===== config.mk =====
export PLATFORM = asap7
export DESIGN_NAME = signed_accumulate_dump
export DESIGN_NICKNAME = d
export VERILOG_FILES = /design/src/rtl/signed_acc_pkg.sv /design/src/rtl/signed_accumulate_round_saturate.sv /design/src/rtl/signed_accumulate_dump.sv
export SDC_FILE = /design/constraint.sdc
export NUM_CORES = 1
export LEC_CHECK = 0
export ABC_CLOCK_PERIOD_IN_PS = 805
export BUFFER_PORTS_ARGS = -buffer_cell BUFx4_ASAP7_75t_R
export CAP_MARGIN = 40
export CORE_ASPECT_RATIO = 0.6
export CORE_UTILIZATION = 57
export CORNER = TC
export CTS_CLUSTER_SIZE = 28
export DETAILED_ROUTE_END_ITERATION = 8
export GPL_ROUTABILITY_DRIVEN = 0
export PLACE_DENSITY = 0.92
export SLEW_MARGIN = 10
export SYNTH_ARGS = -nofsm -noshare
export SYNTH_HDL_FRONTEND = slang
export SYNTH_SLANG_ARGS = --single-unit

===== constraint.sdc =====
# times in ps, capacitances in fF
create_clock -name i_clk -period 805 [get_ports i_clk]
set_input_delay 120.75 -clock i_clk [delete_from_list [all_inputs] [get_ports i_clk]]
set_output_delay 120.75 -clock i_clk [all_outputs]
set_load 0.5 [all_outputs]

===== src/rtl/signed_acc_pkg.sv =====
// signed_acc_pkg: shared sizing and clamp-limit helpers for the signed accumulate/dump path
// Contents: clog2, acc_width (product width plus growth for NACC terms), sat_max/sat_min of an output width.
package signed_acc_pkg;
  function automatic int clog2(input int n);
    int r;
    r = 0;
    while ((1 << r) < n) r++;
    return r;
  endfunction
  function automatic int acc_width(input int pwidth, input int nacc);
    return pwidth + clog2(nacc);
  endfunction
  function automatic logic signed [63:0] sat_max(input int ow);
    return (64'sd1 <<< (ow - 1)) - 64'sd1;
  endfunction
  function automatic logic signed [63:0] sat_min(input int ow);
    return -(64'sd1 <<< (ow - 1));
  endfunction
endpackage


===== src/rtl/signed_accumulate_round_saturate.sv =====
// round_saturate: round-half-up by SHIFT LSBs, then clamp a signed value into OWIDTH bits
// Ports: i_data (IWIDTH, signed), o_data (OWIDTH, signed result), o_sat (result was clamped).
module round_saturate
  import signed_acc_pkg::*;
#(
  parameter int IWIDTH = 35,
  parameter int SHIFT  = 8,
  parameter int OWIDTH = 24
) (
  input  logic [IWIDTH-1:0] i_data,
  output logic [OWIDTH-1:0] o_data,
  output logic              o_sat
);
  // one guard bit so adding the half-LSB can never wrap
  localparam int RW = IWIDTH + 1;
  localparam logic signed [RW-1:0] MAX = RW'(sat_max(OWIDTH));
  localparam logic signed [RW-1:0] MIN = RW'(sat_min(OWIDTH));
  logic signed [RW-1:0] ext, rnd, shf;
  logic hi, lo;
  assign ext = {i_data[IWIDTH-1], i_data};
  if (SHIFT > 0) begin : g_rnd
    localparam logic signed [RW-1:0] HALF = RW'(1) <<< (SHIFT - 1);
    assign rnd = ext + HALF;
  end else begin : g_nrnd
    assign rnd = ext;
  end
  always_comb begin
    shf    = rnd >>> SHIFT;
    hi     = shf > MAX;
    lo     = shf < MIN;
    o_sat  = hi || lo;
    o_data = hi ? MAX[OWIDTH-1:0] : lo ? MIN[OWIDTH-1:0] : shf[OWIDTH-1:0];
  end
endmodule


===== src/rtl/signed_accumulate_dump.sv =====
// signed_accumulate_dump: integrate NACC signed products, then emit one rounded, saturated result per frame
// Ports: i_clk, i_reset (async, active-high), i_clear (sync frame restart), i_valid/o_ready/i_prod (product in),
//        o_valid/i_ready/o_data (result out). Define SIGNED_ACC_SAT_FLAG_EN to add o_sat (result was clamped).
module signed_accumulate_dump
  import signed_acc_pkg::*;
#(
  parameter int PWIDTH = 33,
  parameter int NACC   = 16,
  parameter int SHIFT  = 8,
  parameter int OWIDTH = 24
) (
  input  logic              i_clk,
  input  logic              i_reset,
  input  logic              i_clear,
  input  logic              i_valid,
  output logic              o_ready,
  input  logic [PWIDTH-1:0] i_prod,
  output logic              o_valid,
  input  logic              i_ready,
  output logic [OWIDTH-1:0] o_data
`ifdef SIGNED_ACC_SAT_FLAG_EN
  ,
  output logic              o_sat
`endif
);
  localparam int AW = acc_width(PWIDTH, NACC);
  localparam int CW = NACC > 1 ? clog2(NACC) : 1;
  localparam logic [CW-1:0] LAST = CW'(NACC - 1);
  logic signed [AW-1:0] acc_q, acc_d, base_acc, sum;
  logic [CW-1:0] cnt_q, cnt_d, base_cnt;
  logic valid_q, valid_d, accept, dump;
  logic [OWIDTH-1:0] data_q, data_d, rs_data;
`ifdef SIGNED_ACC_SAT_FLAG_EN
  logic rs_sat, sat_q;
  assign o_sat = sat_q;
`else
  logic unused_sat;
`endif
  // i_clear restarts the frame before this cycle's sample is folded in
  always_comb begin
    o_ready  = !(cnt_q == LAST && valid_q && !i_ready);
    accept   = i_valid && o_ready;
    base_acc = i_clear ? '0 : acc_q;
    base_cnt = i_clear ? '0 : cnt_q;
    sum      = base_acc + AW'(signed'(i_prod));
    dump     = accept && base_cnt == LAST;
    acc_d    = dump ? '0 : accept ? sum : base_acc;
    cnt_d    = dump ? '0 : accept ? base_cnt + CW'(1) : base_cnt;
    valid_d  = dump || (valid_q && !i_ready);
    data_d   = dump ? rs_data : data_q;
  end
  round_saturate #(.IWIDTH(AW), .SHIFT(SHIFT), .OWIDTH(OWIDTH)) u_rs (
    .i_data(sum),
    .o_data(rs_data),
`ifdef SIGNED_ACC_SAT_FLAG_EN
    .o_sat (rs_sat)
`else
    .o_sat (unused_sat)
`endif
  );
  always_ff @(posedge i_clk or posedge i_reset) begin
    if (i_reset) begin
      acc_q   <= '0;
      cnt_q   <= '0;
      valid_q <= 1'b0;
      data_q  <= '0;
`ifdef SIGNED_ACC_SAT_FLAG_EN
      sat_q   <= 1'b0;
`endif
    end else begin
      acc_q   <= acc_d;
      cnt_q   <= cnt_d;
      valid_q <= valid_d;
      data_q  <= data_d;
`ifdef SIGNED_ACC_SAT_FLAG_EN
      sat_q   <= dump ? rs_sat : sat_q;
`endif
    end
  end
  assign o_valid = valid_q;
  assign o_data  = data_q;
endmodule


After elaboration in Yosys (flattened, before gate mapping)
Cells that the tools add are included.

Memory bits (read-only): 0. Memories: 0. Register bits: 66. RAM bits: 0. Input port bits: 38. Latch bits: 0. Output and inout port bits: 26.

$add $sub $neg: 3. Multiply operators: 0. Bitwise operators: 0. Div/mod/pow operators: 0. Equality and inequality tests: 2. Mux-type cells: 8. Magnitude comparators: 2. Shift operators: 0. Reduce and logical (&&, ||, !) cells: 8.

Operators by type and width (count): $mux W37 (3); $mux W24 (2); $add A37 B9 Y38 const B (1); $add A37 B33 Y37 (1); $gt A30 B24 Y1 const B (1); $lt A30 B24 Y1 const B (1); $mux W4 (3); $eq A4 B4 Y1 const B (2); $logic_and A1 B1 Y1 (5); $add A4 B1 Y4 const B (1); $logic_not A1 Y1 (2); $logic_or A1 B1 Y1 (1).

Longest topological paths before layout
Gate-level depths: netlist of the first run.

Depth in word-level cells: 7. Mapped depth: 24. Depth with buffers taken out: 16.

Hierarchy
Synthesis of the first run repeated with hierarchy kept, for this count alone.

Cells, all modules: 1044. Area total of the unflattened synthesis: 127.429 um^2.

By module, submodules not included: signed_accumulate_dump (times used 1, area each 111.377 um^2, cells each 911, sequential area each 25.019 um^2); round_saturate (times used 1, area each 16.053 um^2, cells each 133, sequential area each 0.000 um^2).

Least setup slack after synthesis of the first run
Ideal clock, no wire load.

Kind: input-to-reg. Start: in i_clear. End: reg data_q[1], in the netlist o_data[1]. Stages: 23. Path slack: -63.0 ps. Path buffers: 7. Data required time: 786.0 ps. Data arrival time: 849.0 ps. Path through: BUFx3 -> BUFx3 -> BUFx2 -> BUFx2 -> BUFx2 -> BUFx2 -> NOR2x1 -> NAND2x1 -> FAx1 -> AND2x2 -> MAJx2 -> AO21x1 -> AO211x2 -> AO21x1 -> XNOR2x2 -> AND5x2 -> AND5x1 -> AND4x2 -> AND3x1 -> OR4x1 -> BUFx3 -> AND3x1 -> AO31x2.

Longest elaborated chain between the ends: 6. Elaborated cells between the ends (all ways): 10. Classes of those cells: add/sub (2); order compare (2); eq/ne (1); mux (4); reduce/logical (1).

RTL lines: start: declaration (RTL line signed_accumulate_dump.sv:14) `input logic i_clear,`; $mux W37 (RTL line signed_accumulate_dump.sv:43) `base_acc = i_clear ? '0 : acc_q;`; $add A37 B33 Y37 (RTL line signed_accumulate_dump.sv:45) `sum = base_acc + AW'(signed'(i_prod));`; $add A37 B9 Y38 (RTL line signed_accumulate_round_saturate.sv:23) `assign rnd = ext + HALF;`; $lt A30 B24 Y1 (RTL line signed_accumulate_round_saturate.sv:30) `lo = shf < MIN;`; $mux W24 (2 in series) (RTL line signed_accumulate_round_saturate.sv:32) `o_data = hi ? MAX[OWIDTH-1:0] : lo ? MIN[OWIDTH-1:0] : shf[OWIDTH-1:0];`; end signal: assignment (RTL line signed_accumulate_dump.sv:74) `data_q <= data_d;`; end: declaration (RTL line signed_accumulate_dump.sv:32) `logic [OWIDTH-1:0] data_q, data_d, rs_data;`.

Several ways; a longest one is shown, not always the timed one. A chain may end at the register's enable or synchronous reset.

Worst setup path in the final report of the first run
Start: in i_clear. End: reg data_q[2], in the netlist o_data[2].

The elaborated chain is that of the path after synthesis.

==> results.txt, run 1 <==
The flow ran to the end, and the final reports show no timing, DRC or antenna violations. The number of DRC markers after the initial detailed-route iteration is roughly 340. The boundary pin count came out at 64. The worst setup skew after layout came out at 5.14 ps. The number of nets with antenna violations after detailed routing is 0. For the finished layout, the period the worst path requires is 703 ps. In this run the vertical extent of the chip is around 14 um. Of the cells placed in the final design, the portion with a size suffix greater than 1 is approximately 36%.

Using the TritonRoute via totals, the vias-per-cell ratio works out to about 9. The remaining global-route overflow came out at 0. The final sum of negative setup slack is 0 ps.

In this run, post-CTS hold repair placed 0 buffers. Setup repair after global routing left no endpoint under its margin. By startpoint and endpoint, the worst setup path is classified as in -> reg. The maximum level of the CTS H-tree is 3. The number of pins with negative max-slew slack in the final report was 0.

The first-pass GRT wire length came out at between 5 and 6 mm. The final-report hold violation count is 0. The cell leakage power is ~110 nW. The maximum number of pins on one net before global-route repair is 53. The total wire length is between 3 and 4 mm. Along the worst hold path, the cell count comes to 1. The synthesized area divided by synthesized cell count came out at 0.122 um2.

The number of maximum-capacitance violations came out at 0. The top fanout value on the critical path came out at 52. The initial utilization of the core area, before any placement, comes to 58.1%. The clock buffer count from CTS came out at 9. The slew at the pin closest to its max-slew limit came out at ~180 ps.

Sequential elements use a little under a fifth of the synthesized area. The diode insertion count for antenna repair came out at 0. The element type at the critical path start is an input pin. Static timing analysis puts the maximum clock frequency at 1.42 GHz. Setup violations remaining at the end of the flow were counted as 0. The worst pin sits at a relative slew slack of between 40% and 50%.

Relative to the synthesized area, the layout overhead comes to 7.35%. Once the clock tree was built, the resizer swapped 0 gates to a different size. The endpoint class of the critical path is a register. After detailed routing, the average wire length per cell comes to about 2.6 um. The worst reg2reg path depth came out at 16.

The data arrival at the endpoint of the critical path is 752 ps. In this run the cell area of the synthesized design comes to around 130 um2. In the synthesized netlist, the number of instances is between 1k and 1.5k.

The area inside the core boundary came out at about 230 um2. STA puts the critical path data required time at 854 ps. The number of global-route vias before repair is 9,763. The count of vias placed by the detailed router came out at about 11k.

The worst path uses about 87% of the clock period. The tightest min-delay check is of the reg -> reg type. Global routing used roughly 13% of the available tracks across all layers.

The buffer count from post-CTS setup fixing came out at 0. Dividing total power by cell area gives a power density of slightly above 3000 nW/um2. TritonCTS built the clock tree. The synthesized design devotes to its leading area cell type a little under a fifth of total area.

The worst-case clock buffer depth is 2. The total clock sinks came out at 66. The worst voltage drop across the vdd grid is approximately 0.94 mV.

The clock-pin slew on the worst setup and hold paths came out at around 25 ps. The synthesized flop and latch total is 66. The net count of the finished layout is 1,200.

The count of input and output buffers is 63. Ranked by total cell area, the synthesized netlist is headed by DFFASRHQNx1_ASAP7_75t_R 19%, NAND2x1_ASAP7_75t_R 7.0%, XNOR2x2_ASAP7_75t_R 5.9%, OA211x2_ASAP7_75t_R 4.4%, AND2x2_ASAP7_75t_R 4.4%. The insertion delay of the later-clocked pin in the worst-skew pair came out at 70 ps. Before antenna repair, the detailed router went through 4 iterations.

The synthesized design spends more area on one cell type than any other, namely DFFASRHQNx1_ASAP7_75t_R. The synthesized netlist contains 44 unique library cells. Power comes to 0.000431 W. For this run, the number of Yosys warnings is 1. The clock tree root buffer cell is BUFx4_ASAP7_75t_R.

The total die area came out at roughly 300 um2. Detailed placement ended at an HPWL of roughly 2.5 mm. Row generation in the floorplan step produced 43 rows. For this run, design rule violations remaining after detail routing come to 0. The chip width came out at approximately 22 um.
-- path summary, 6_finish.rpt --
kind	from	end	slack [ps]
hold / removal	o_valid	o_valid	59
setup reg to reg	acc_q[0]	o_data[2]	130
setup / recovery	i_clear	o_data[2]	102
hold reg to reg	o_valid	o_valid	59
min in group asynchronous	i_reset	acc_q[2]	87
max in group asynchronous	i_reset	acc_q[35]	629
-- cells in the final DEF (no fill, tap or decap), types with 14 or more instances in the layout --
master | netlist | layout
INVx1_ASAP7_75t_R | 98 | 96
OA211x2_ASAP7_75t_R | 50 | 50
BUFx4_ASAP7_75t_R | 0 | 72
OAI21x1_ASAP7_75t_R | 43 | 43
AO221x1_ASAP7_75t_R | 29 | 29
NOR2x1_ASAP7_75t_R | 34 | 34
XOR2x2_ASAP7_75t_R | 32 | 32
DFFASRHQNx1_ASAP7_75t_R | 66 | 66
OA21x2_ASAP7_75t_R | 47 | 47
OR2x2_ASAP7_75t_R | 41 | 41
TIEHIx1_ASAP7_75t_R | 1 | 66
AND4x1_ASAP7_75t_R | 14 | 14
AO32x1_ASAP7_75t_R | 24 | 24
AO211x2_ASAP7_75t_R | 16 | 16
OR3x1_ASAP7_75t_R | 55 | 55
AOI21x1_ASAP7_75t_R | 26 | 26
XNOR2x2_ASAP7_75t_R | 49 | 49
AO21x1_ASAP7_75t_R | 54 | 52
AND3x1_ASAP7_75t_R | 29 | 29
AO22x1_ASAP7_75t_R | 24 | 24
AND2x2_ASAP7_75t_R | 66 | 66
OR4x1_ASAP7_75t_R | 21 | 21
AOI211x1_ASAP7_75t_R | 24 | 24
NAND2x1_ASAP7_75t_R | 106 | 106
-- state kept, by name, indices dropped and copies added, names as in the netlist --
signal   count
acc_q       37
cnt_q        4
o_data      24
o_valid      1
-- worst max-delay path: stages --
cell and delay, ps:
BUFx4_ASAP7_75t_R 29, BUFx10_ASAP7_75t_R 34, BUFx3_ASAP7_75t_R 64, OR3x1_ASAP7_75t_R 44
AO221x1_ASAP7_75t_R 35, NAND2x1_ASAP7_75t_R 19, AOI21x1_ASAP7_75t_R 26, OA22x2_ASAP7_75t_R 35
OA21x2_ASAP7_75t_R 23, AO22x1_ASAP7_75t_R 32, XOR2x2_ASAP7_75t_R 45, AND5x1_ASAP7_75t_R 48
AND3x1_ASAP7_75t_R 33, OR4x1_ASAP7_75t_R 54, BUFx3_ASAP7_75t_R 40, AO32x1_ASAP7_75t_R 28
-- cell usage after synthesis (all sizes together) --
| master | n |
|---|---|
| AOI21 | 26 |
| BUF | 71 |
| AO22 | 24 |
| OR5 | 1 |
| AND5 | 3 |
| AO32 | 24 |
| MAJ | 5 |
| OA211 | 50 |
| NOR2 | 34 |
| OA33 | 1 |
| OA22 | 5 |
| AND3 | 29 |
| AND2 | 66 |
| XNOR2 | 50 |
| OA222 | 1 |
| AO31 | 5 |
| OA21 | 47 |
| FA | 1 |
| AOI22 | 11 |
| DFFASRHQN | 66 |
| NAND2 | 106 |
| AOI221 | 6 |
| OAI21 | 43 |
| AO221 | 29 |
| OA31 | 7 |
| XOR2 | 32 |
| NAND3 | 4 |
| AOI211 | 24 |
| TIEHI | 1 |
| AND4 | 15 |
| AO211 | 16 |
| INV | 98 |
| OR4 | 21 |
| OR3 | 55 |
| OAI22 | 3 |
| OA221 | 1 |
| OR2 | 41 |
| NOR3 | 5 |
| AO21 | 54 |
-- report_power, final --
| part | total [W] | switching, W | leakage (nW) | internal, W |
|---|---|---|---|---|
| clock network | 0.0000705 | 0.0000456 | 1.87 | 0.0000249 |
| logic | 0.000252 | 0.000133 | 93.4 | 0.000118 |
| registers | 0.000109 | 0.0000171 | 12.0 | 0.0000917 |
| total | 0.000431 | 0.000196 | 107 | 0.000235 |
-- cells by family (layout without fill, tap and decap cells) --
logic type               Yosys count  in the layout  synth area share, %
AND/OR/NAND/NOR                  380            380                 26.3
AO/OA/AOI/OAI                    377            377                 36.9
buffers and inverters            169            189                 7.28
XOR/XNOR                          82             82                 9.96
flip-flops                        66             66                 18.9
adder cells (fa/ha/maj)            6              6                0.651
other                              1             66               0.0331
-- metrics by stage --
step                      hold WS (ps)  cells  worst slack (ps)  cell area, um2  util (%)
after global placement            59.4   1235              72.4             140      61.5
after CTS                         59.2   1252               135             142      62.4
after detailed placement          60.0   1236              60.4             140      61.7
final                             59.0   1252               102             142      62.4
after global routing              61.0   1252               107             142      62.4
after floorplan                   55.2   1146              4.77             135         -
-- cell type report --
class,instances,area (um2)
Clock buffer,9,0.919
Clock inverter,7,0.656
Fill cell,1118,85.7
Inverter,98,4.32
Multi-Input combinational cell,845,97.5
Sequential cell,66,25.0
Tap cell,86,2.51
Tie cell,66,2.89
Timing Repair Buffer,75,8.06
-- layer usage --
layer / global-route usage [%] / share of wire [%] / routed length (um) / up-vias
M1: - / - / - / 3997
M2: 31.8 / 34 / 1100 / 6047
M3: 24.3 / 46 / 1500 / 1151
M4: 5.64 / 18 / 603 / 102
M5: 1.46 / 1.8 / 59 / 10
M6: 0 / 0.46 / 15 / 0
M7: 0 / 0 / 0 / -
Power figures use the tool's default switching activity.
==> run 2: changes to the inputs <==
- CORE_ASPECT_RATIO: 0.6 -> 0.8
- GPL_TIMING_DRIVEN: default -> 0
==> run 2 against run 1 <==
- first-iteration DRC count rose by 22%
- critical path depth rose by 6
- sequential power fell by 4%
- routed wire length fell by 0.97%
- via count fell by 0.96%
- register-to-register slack improved by 27 ps
- combinational power rose by 3%
- count of clock-buffer cells in the layout rose by 6
- maximum frequency fell by 12%
- largest cell class unchanged
- power rose by 1.5%
==> results.txt, run 2 (synthesis gave the netlist of run 1 again) <==
The run finished with clean final reports. The buffer and inverter count on the worst path came to 6 (+2). The flip-flop count of the largest register after layout is 37 (unchanged). The data required time at the worst endpoint is 847 ps (-7 ps).

The maximum level of the CTS H-tree was 3 (unchanged). The cell leakage power is 110 nW (+2.5%). The register area was 25.0 um2 (unchanged). The tightest min-delay check is of the reg -> reg type.

The slowest stage of the critical path is the AND4x2_ASAP7_75t_R cell. The share of final-layout standard cells stronger than drive strength 1 came out at 38.2% (+1.9 points). The worst setup path is captured at a register.

The worst setup skew after layout came out at 4.73 ps (-0.414 ps). The total power divided by cell area came to 3020 nW/um2 (-0.54%). The logic depth of the worst setup path including buffers came out at 22 (+6). The most numerous cell on the critical path is BUFx4f_ASAP7_75t_R. The dominant delay contributor by cell family on the critical path is simple AND/OR/NAND/NOR gates. The first-pass GRT wire length is 4.99 mm (-0.99%). The final cell count without fillers was 1,304 (+4.2%). The area inside the core boundary is 229 um2 (+0.58%). The chip height came out at 15.6 um (+13%). The clock tree root buffer cell is BUFx4_ASAP7_75t_R.

The number of DRC markers after the initial detailed-route iteration is 418 (+22%). The type of the setup path with the least slack is in -> reg. The number of fill cells in the layout was 1,133 (+1.3%). The boundary pin count came out at 64 (unchanged). The worst reg2reg path depth is 17 (+1).

The critical path goes through BUFx4f -> BUFx6f -> BUFx6f -> BUFx4f -> BUFx4f -> NOR2x1 -> NAND2x1 -> FAx1 -> AND2x2 -> MAJx2 -> AO21x2 -> AO211x2 -> AO21x2 -> XNOR2x2 -> AND5x2 -> AND5x1 -> AND4x2 -> AND3x1 -> AO21x1 -> AO31x2 -> BUFx3 -> AO32x1. The area overhead of the layout relative to synthesis came out at 9.55%. The clock buffer count from CTS was 9 (unchanged). The worst hold slack after final layout is 57.2 ps (-1.82 ps).

TritonCTS built the clock tree. The top fanout value on the critical path is 19 (-63%). The total die area is 297 um2 (-0.54%). The maximum frequency from static timing analysis was 1.26 GHz (-12%). The clock-pin slew on the worst setup and hold paths came to 21 ps (-4 ps). Leaving out fill and tap cells, the most frequent cells in the layout are 106 x NAND2x1_ASAP7_75t_R, 97 x INVx1_ASAP7_75t_R, 66 x AND2x2_ASAP7_75t_R, 66 x DFFASRHQNx1_ASAP7_75t_R, 66 x TIEHIx1_ASAP7_75t_R. The number of nets in the layout is 1,238 (+3.2%). The number of nets with antenna violations after detailed routing came out at 0 (unchanged). The final worst-path cycle share came out at 98.9% (+12 points). The maximum number of pins on one net before global-route repair is 30 (-43%). The chip width is 19.0 um (-12%). The library cell used most frequently in the layout, excluding fill and tap cells, is NAND2x1_ASAP7_75t_R.

The total routed wire length on the M2 layer came out at 1.08 mm (-1.5%). The cts-stage hold buffer count was 0 (unchanged). The diode insertion count for antenna repair came out at 0 (unchanged). The number of iterations in the first detailed-routing pass came out at 6 (+2).

The initial standard-cell utilization of the core is 57.8% (-0.34 points). The worst-case clock buffer depth came out at 2 (unchanged). The routed length on M3 was 1.60 mm (+6.7%). The footprint of the multi-input gates came out at 97.5 um2 (unchanged). The remaining global-route overflow was 0 (unchanged).

The worst max-slew margin expressed relative to the limit is 75.1% (+32 points). The count of input and output buffers came out at 40 (-37%). The DRC violations left came to 0 (unchanged). The number of placed cells counting well taps came out at 1,288 (+4.2%).

The HPWL after detailed placement came out at 2.67 mm (+4.8%). The total clock sinks is 66 (unchanged). The data arrival at the endpoint of the critical path came out at 839 ps (+87 ps). The number of pins with negative max-slew slack in the final report came out at 0 (unchanged).

The count of endpoints failing setup in the final report is 0 (unchanged). The count of vias placed by the detailed router came to 11.2k (-0.96%). The worst setup path is launched from an input pin. The worst voltage drop across the vdd grid came out at 1.19 mV (+27%). The final sum of negative setup slack is 0 ps (unchanged). The register-to-register path setup slack came out at 157 ps (+27 ps). The final-report hold violation count is 0 (unchanged). The hold-critical path depth is 1 (unchanged). The longest individual stage delay on the worst path came out at 49 ps (-15 ps). The number of global-route vias before repair came to 9,755 (-0.082%). The overall routing resource usage came out at 13.0% (+0.023 points). The insertion delay of the later-clocked pin in the worst-skew pair is 63 ps (-7 ps).

The number of maximum-capacitance violations is 0 (unchanged). The via density per instance is 8.59 (-4.9%). The M4 routed wirelength is 495 um (-18%). The routed wire length per instance is 2.49 um (-4.9%). The total wire length is 3.25 mm (-0.97%).

The slew at the pin closest to its max-slew limit came out at 79.7 ps (-102 ps). More flip-flops sit in one register than any other, and that register is acc_q. The final period demand of the worst path came out at 797 ps (+93.7 ps). The standard-cell row count is 50 (+16%).
[run 2: area by class of cell]
type | count | area share [%]
Tap cell | 100 | 2.01
Inverter | 98 | 2.97
Tie cell | 66 | 1.99
Multi-Input combinational cell | 845 | 67.4
Timing Repair Buffer | 43 | 3.32
Clock buffer | 15 | 1.22
Buffer | 70 | 3.81
Sequential cell | 66 | 17.3
Clock inverter | 1 | 0.0503
[run 2: final timing paths]
kind,from,to
max in group asynchronous,i_reset,acc_q[34]
min in group asynchronous,i_reset,acc_q[1]
setup reg to reg,acc_q[0],o_data[4]
hold / removal,o_data[23],o_data[23]
setup / recovery,i_clear,o_data[4]
hold reg to reg,o_data[23],o_data[23]
[run 2: what timing repair did]
action,CTS,global route
resized for setup,0,1
setup endpoints to repair,11,22
pin swaps,0,1
setup buffers,0,1
[run 2: routing by layer]
metal	global-route usage [%]	share of wire (%)
M7	0	0
M6	0	0
M5	1.98	2.0
M4	3.61	15
M3	26.7	49
M2	30.5	33
[run 2: where the power goes]
group	total, W	internal (W)	switching (W)	leakage (nW)
clock	0.0000736	0.0000394	0.0000342	2.24
combinational	0.000259	0.000121	0.000138	95.8
sequential	0.000105	0.0000919	0.0000128	12.0
[run 2: through the flow]
step	power [W]	utilization [%]	cell area, um2	setup slack, ps
2_1_floorplan	0.000328	-	135	4.77
3_3_place_gp	0.000357	62.2	142	-68.2
3_5_place_dp	0.000361	62.5	143	-70.2
4_1_cts	0.000433	63.2	145	8.27
5_1_grt	0.000449	63.3	145	-1.35
6_report	0.000437	63.3	145	8.47
[run 2: worst register-to-register path: stages (launching register included)]
cell and delay (ps):
DFFASRHQNx1_ASAP7_75t_R 68, NOR2x1_ASAP7_75t_R 22, NAND2x1_ASAP7_75t_R 19, FAx1_ASAP7_75t_R 29, AND2x2_ASAP7_75t_R 31, MAJx2_ASAP7_75t_R 27, AO21x2_ASAP7_75t_R 34, AO211x2_ASAP7_75t_R 33
AO21x2_ASAP7_75t_R 36, XNOR2x2_ASAP7_75t_R 34, AND5x2_ASAP7_75t_R 45, AND5x1_ASAP7_75t_R 49, AND4x2_ASAP7_75t_R 49, AND3x1_ASAP7_75t_R 38, AO21x1_ASAP7_75t_R 24, AO31x2_ASAP7_75t_R 30
BUFx3_ASAP7_75t_R 29, AO32x1_ASAP7_75t_R 30
==> run 3: changes to the inputs <==
- CELL_PAD_IN_SITES_DETAIL_PLACEMENT: default -> 1
- CELL_PAD_IN_SITES_GLOBAL_PLACEMENT: default -> 1
- CORE_UTILIZATION: 57 -> 45
==> run 3 against run 2 <==
- global-route usage is 1.2 points lower
- clock skew shrank 0.15 ps
- count of clock-buffer cells in the layout increased by 1
- largest power group unchanged
- utilization is 13 points lower
- register-to-register slack worse by 2 ps
- via count fell by 0.11%
- sequential share of layout area shrank 0.059 points
- worst setup slack improved by 10 ps
- first-iteration DRC count is 29% lower
- final cell count is 0.92% higher
- power increased by 1.8%
==> results.txt, run 3 (synthesis gave the netlist of run 1 again) <==
The run finished with clean final reports. The first-pass GRT wire length is 5.54 mm (+11%). TritonCTS built the clock tree. The instance area at placement came out at 143 um2 (+0.24%). The area inside the core boundary was 289 um2 (+26%). The most numerous cell type found on the critical path is BUFx4f_ASAP7_75t_R. The number of maximum-capacitance violations came to 0 (unchanged). On the critical path, the stage with the largest delay is an instance of AND4x2_ASAP7_75t_R. The diode insertion count for antenna repair came out at 0 (unchanged).

The total power divided by cell area came out at 3070 nW/um2 (+1.5%). The HPWL after detailed placement is 3.03 mm (+13%). The buffer and inverter count on the worst path came out at 5 (-1). The number of placed cells counting well taps came out at 1,300 (+0.93%). The total die area came to 367 um2 (+23%). STA classifies the critical path endpoint as a register. The cts-stage hold buffer count came out at 0 (unchanged). The DRC violations left is 0 (unchanged). The data required time at the worst endpoint came out at 848 ps (about the same). The worst setup skew after layout came out at 4.58 ps (-0.153 ps).

The clock-pin slew on the worst setup and hold paths is 20 ps (about the same). The initial standard-cell utilization of the core came out at 45.7% (-12 points). The maximum level of the CTS H-tree came out at 3 (unchanged).

The worst voltage drop across the vdd grid is 1.08 mV (-9.5%). The number of nets with antenna violations after detailed routing came out at 0 (unchanged). The share of final-layout standard cells stronger than drive strength 1 came out at 38.2% (unchanged). The top fanout value on the critical path came out at 28 (+9). The flip-flop count of the largest register after layout is 37 (unchanged). On the critical path the largest part of the delay comes from simple AND/OR/NAND/NOR gates. The worst-case clock buffer depth came out at 2 (unchanged). The final worst-path cycle share came to 97.7% (-1.3 points). The number of iterations in the first detailed-routing pass is 5 (-1).

The cell leakage power is 110 nW (+0.27%). The longest individual stage delay on the worst path was 51 ps (+2 ps). The via density per instance came out at 8.50 (-1.0%). The type of the setup path with the least slack is in -> reg. The pre-CTS worst setup slack is -81.4 ps (-11.2 ps). The data arrival at the endpoint of the critical path is 830 ps (-9 ps).

The total wire length is 3.67 mm (+13%). Setup repair after global routing left no endpoint under its margin. The number of DRC markers after the initial detailed-route iteration is 296 (-29%). The routed length on M3 is 1.83 mm (+14%).

The post-layout worst setup margin is 18.6 ps (+10.2 ps). The count of input and output buffers is 40 (unchanged). The critical path goes through BUFx4f -> BUFx12f -> BUFx4f -> BUFx4f -> NOR2x1 -> NAND2x1 -> FAx1 -> AND2x2 -> MAJx2 -> AO21x2 -> AO211x2 -> AO21x2 -> XNOR2x2 -> AND5x2 -> AND5x1 -> AND4x2 -> AND3x1 -> OR4x1 -> BUFx3 -> AND3x1 -> AO31x2.

The final cell count without fillers is 1,316 (+0.92%). The total routed wire length on the M2 layer is 1.33 mm (+22%). The number of nets in the layout is 1,238 (unchanged).

The worst setup path is launched from an input pin. The maximum number of pins on one net before global-route repair is 29 (-3.3%). The chip height is 17.3 um (+11%). The library cells used most frequently in the layout, excluding fill and tap cells, are 106 x NAND2x1_ASAP7_75t_R, 97 x INVx1_ASAP7_75t_R, 66 x AND2x2_ASAP7_75t_R, 66 x DFFASRHQNx1_ASAP7_75t_R, 66 x TIEHIx1_ASAP7_75t_R. The slew at the pin closest to its max-slew limit is 82.7 ps (+2.93 ps).

The clock buffer count from CTS was 9 (unchanged). Relative to the synthesized area, the layout overhead comes to 9.93%. In this run the worst hold path is classified as reg -> reg.

The insertion delay of the later-clocked pin in the worst-skew pair is 64 ps (about the same). The maximum frequency from static timing analysis came to 1.27 GHz (+1.3%). The register with the most flip-flops is acc_q. The overall routing resource usage came to 11.8% (-1.2 points).

The root buffer cell chosen for the clock tree is BUFx4_ASAP7_75t_R. The worst max-slew margin expressed relative to the limit came out at 74.2% (-0.92 points). The final period demand of the worst path came out at 786 ps (-10.2 ps).

The boundary pin count was 64 (unchanged). The final-report hold violation count is 0 (unchanged). The number of pins with negative max-slew slack in the final report was 0 (unchanged). The total clock sinks came out at 66 (unchanged).

The M4 routed wirelength came to 431 um (-13%). The remaining global-route overflow is 0 (unchanged). The library cell used most frequently in the layout, excluding fill and tap cells, is NAND2x1_ASAP7_75t_R. The routed wire length per instance is 2.79 um (+12%).

The standard-cell row count came out at 56 (+12%). The chip width is 21.2 um (+11%). The number of global-route vias before repair came out at 10.3k (+5.6%).

The count of vias placed by the detailed router came out at 11.2k (-0.11%). The count of endpoints failing setup in the final report is 0 (unchanged). The final design instance area without fill was 145 um2 (+0.34%).
## run 3: cell types whose count changed in the layout (fill, tap and decap cells not counted)
cell,change
BUFx6f_ASAP7_75t_R,-2
BUFx2_ASAP7_75t_R,+1
INVx3_ASAP7_75t_R,-1
BUFx12f_ASAP7_75t_R,+1
BUFx10_ASAP7_75t_R,+3
BUFx3_ASAP7_75t_R,+1
BUFx8_ASAP7_75t_R,-3
## run 3: metrics by stage
step	utilization [%]	hold slack (ps)	TNS, ps	power [W]
floorplan	-	55.2	0	0.000328
global placement	49.4	59.5	-1606	0.000360
detailed placement	49.6	60.0	-1731	0.000365
CTS	50.2	59.5	0	0.000443
global route	50.3	62.3	0	0.000459
finish	50.3	59.8	0	0.000445
## run 3: where the power goes
group          internal, W   total, W  switching, W
Clock            0.0000433  0.0000785     0.0000352
Sequential       0.0000919   0.000105     0.0000132
Combinational     0.000122   0.000262      0.000140
## run 3: area by class of cell
cell class / instances / area, um2
Buffer: 69 / 5.48
Fill cell: 1988 / 144
Timing Repair Buffer: 44 / 4.90
Clock buffer: 16 / 1.92
Sequential cell: 66 / 25.0
Tap cell: 112 / 3.27
Multi-Input combinational cell: 845 / 97.5
Tie cell: 66 / 2.89
Inverter: 98 / 4.30
## run 3: what timing repair did
item | in CTS | in global routing
setup buffers | 0 | 2
pin swaps | 0 | 3
endpoints found under the setup margin | 22 | 22
gates resized for setup | 1 | 1
hold endpoints to repair | 0 | 0
cloned | 0 | 0
## run 3: worst reg2reg max path, stage by stage, from the launching register on
cell and delay, ps:
DFFASRHQNx1_ASAP7_75t_R 67, NOR2x1_ASAP7_75t_R 22, NAND2x1_ASAP7_75t_R 20, FAx1_ASAP7_75t_R 31
AND2x2_ASAP7_75t_R 32, MAJx2_ASAP7_75t_R 27, AO21x2_ASAP7_75t_R 34, AO211x2_ASAP7_75t_R 33
AO21x2_ASAP7_75t_R 37, XNOR2x2_ASAP7_75t_R 34, AND5x2_ASAP7_75t_R 46, AND5x1_ASAP7_75t_R 50
AND4x2_ASAP7_75t_R 52, AND3x1_ASAP7_75t_R 37, OR4x1_ASAP7_75t_R 28, BUFx3_ASAP7_75t_R 30
AND3x1_ASAP7_75t_R 31, AO31x2_ASAP7_75t_R 26
## run 3: per-layer routing
| metal | vias up | track usage (%) |
|---|---|---|
| M7 | - | 0 |
| M6 | 0 | 0 |
| M5 | 2 | 2.01 |
| M4 | 88 | 2.36 |
| M3 | 776 | 24.8 |
| M2 | 6249 | 27.9 |
| M1 | 4072 | - |
## run 3: final timing paths
kind	from	to	slack (ps)	cells after the start
setup / recovery	i_clear	o_data[1]	19	21
setup reg to reg	acc_q[0]	o_data[1]	156	17
max in group asynchronous	i_reset	acc_q[21]	652	3
hold reg to reg	o_valid	o_valid	60	1
min in group asynchronous	i_reset	acc_q[2]	77	2
hold / removal	o_valid	o_valid	60	1
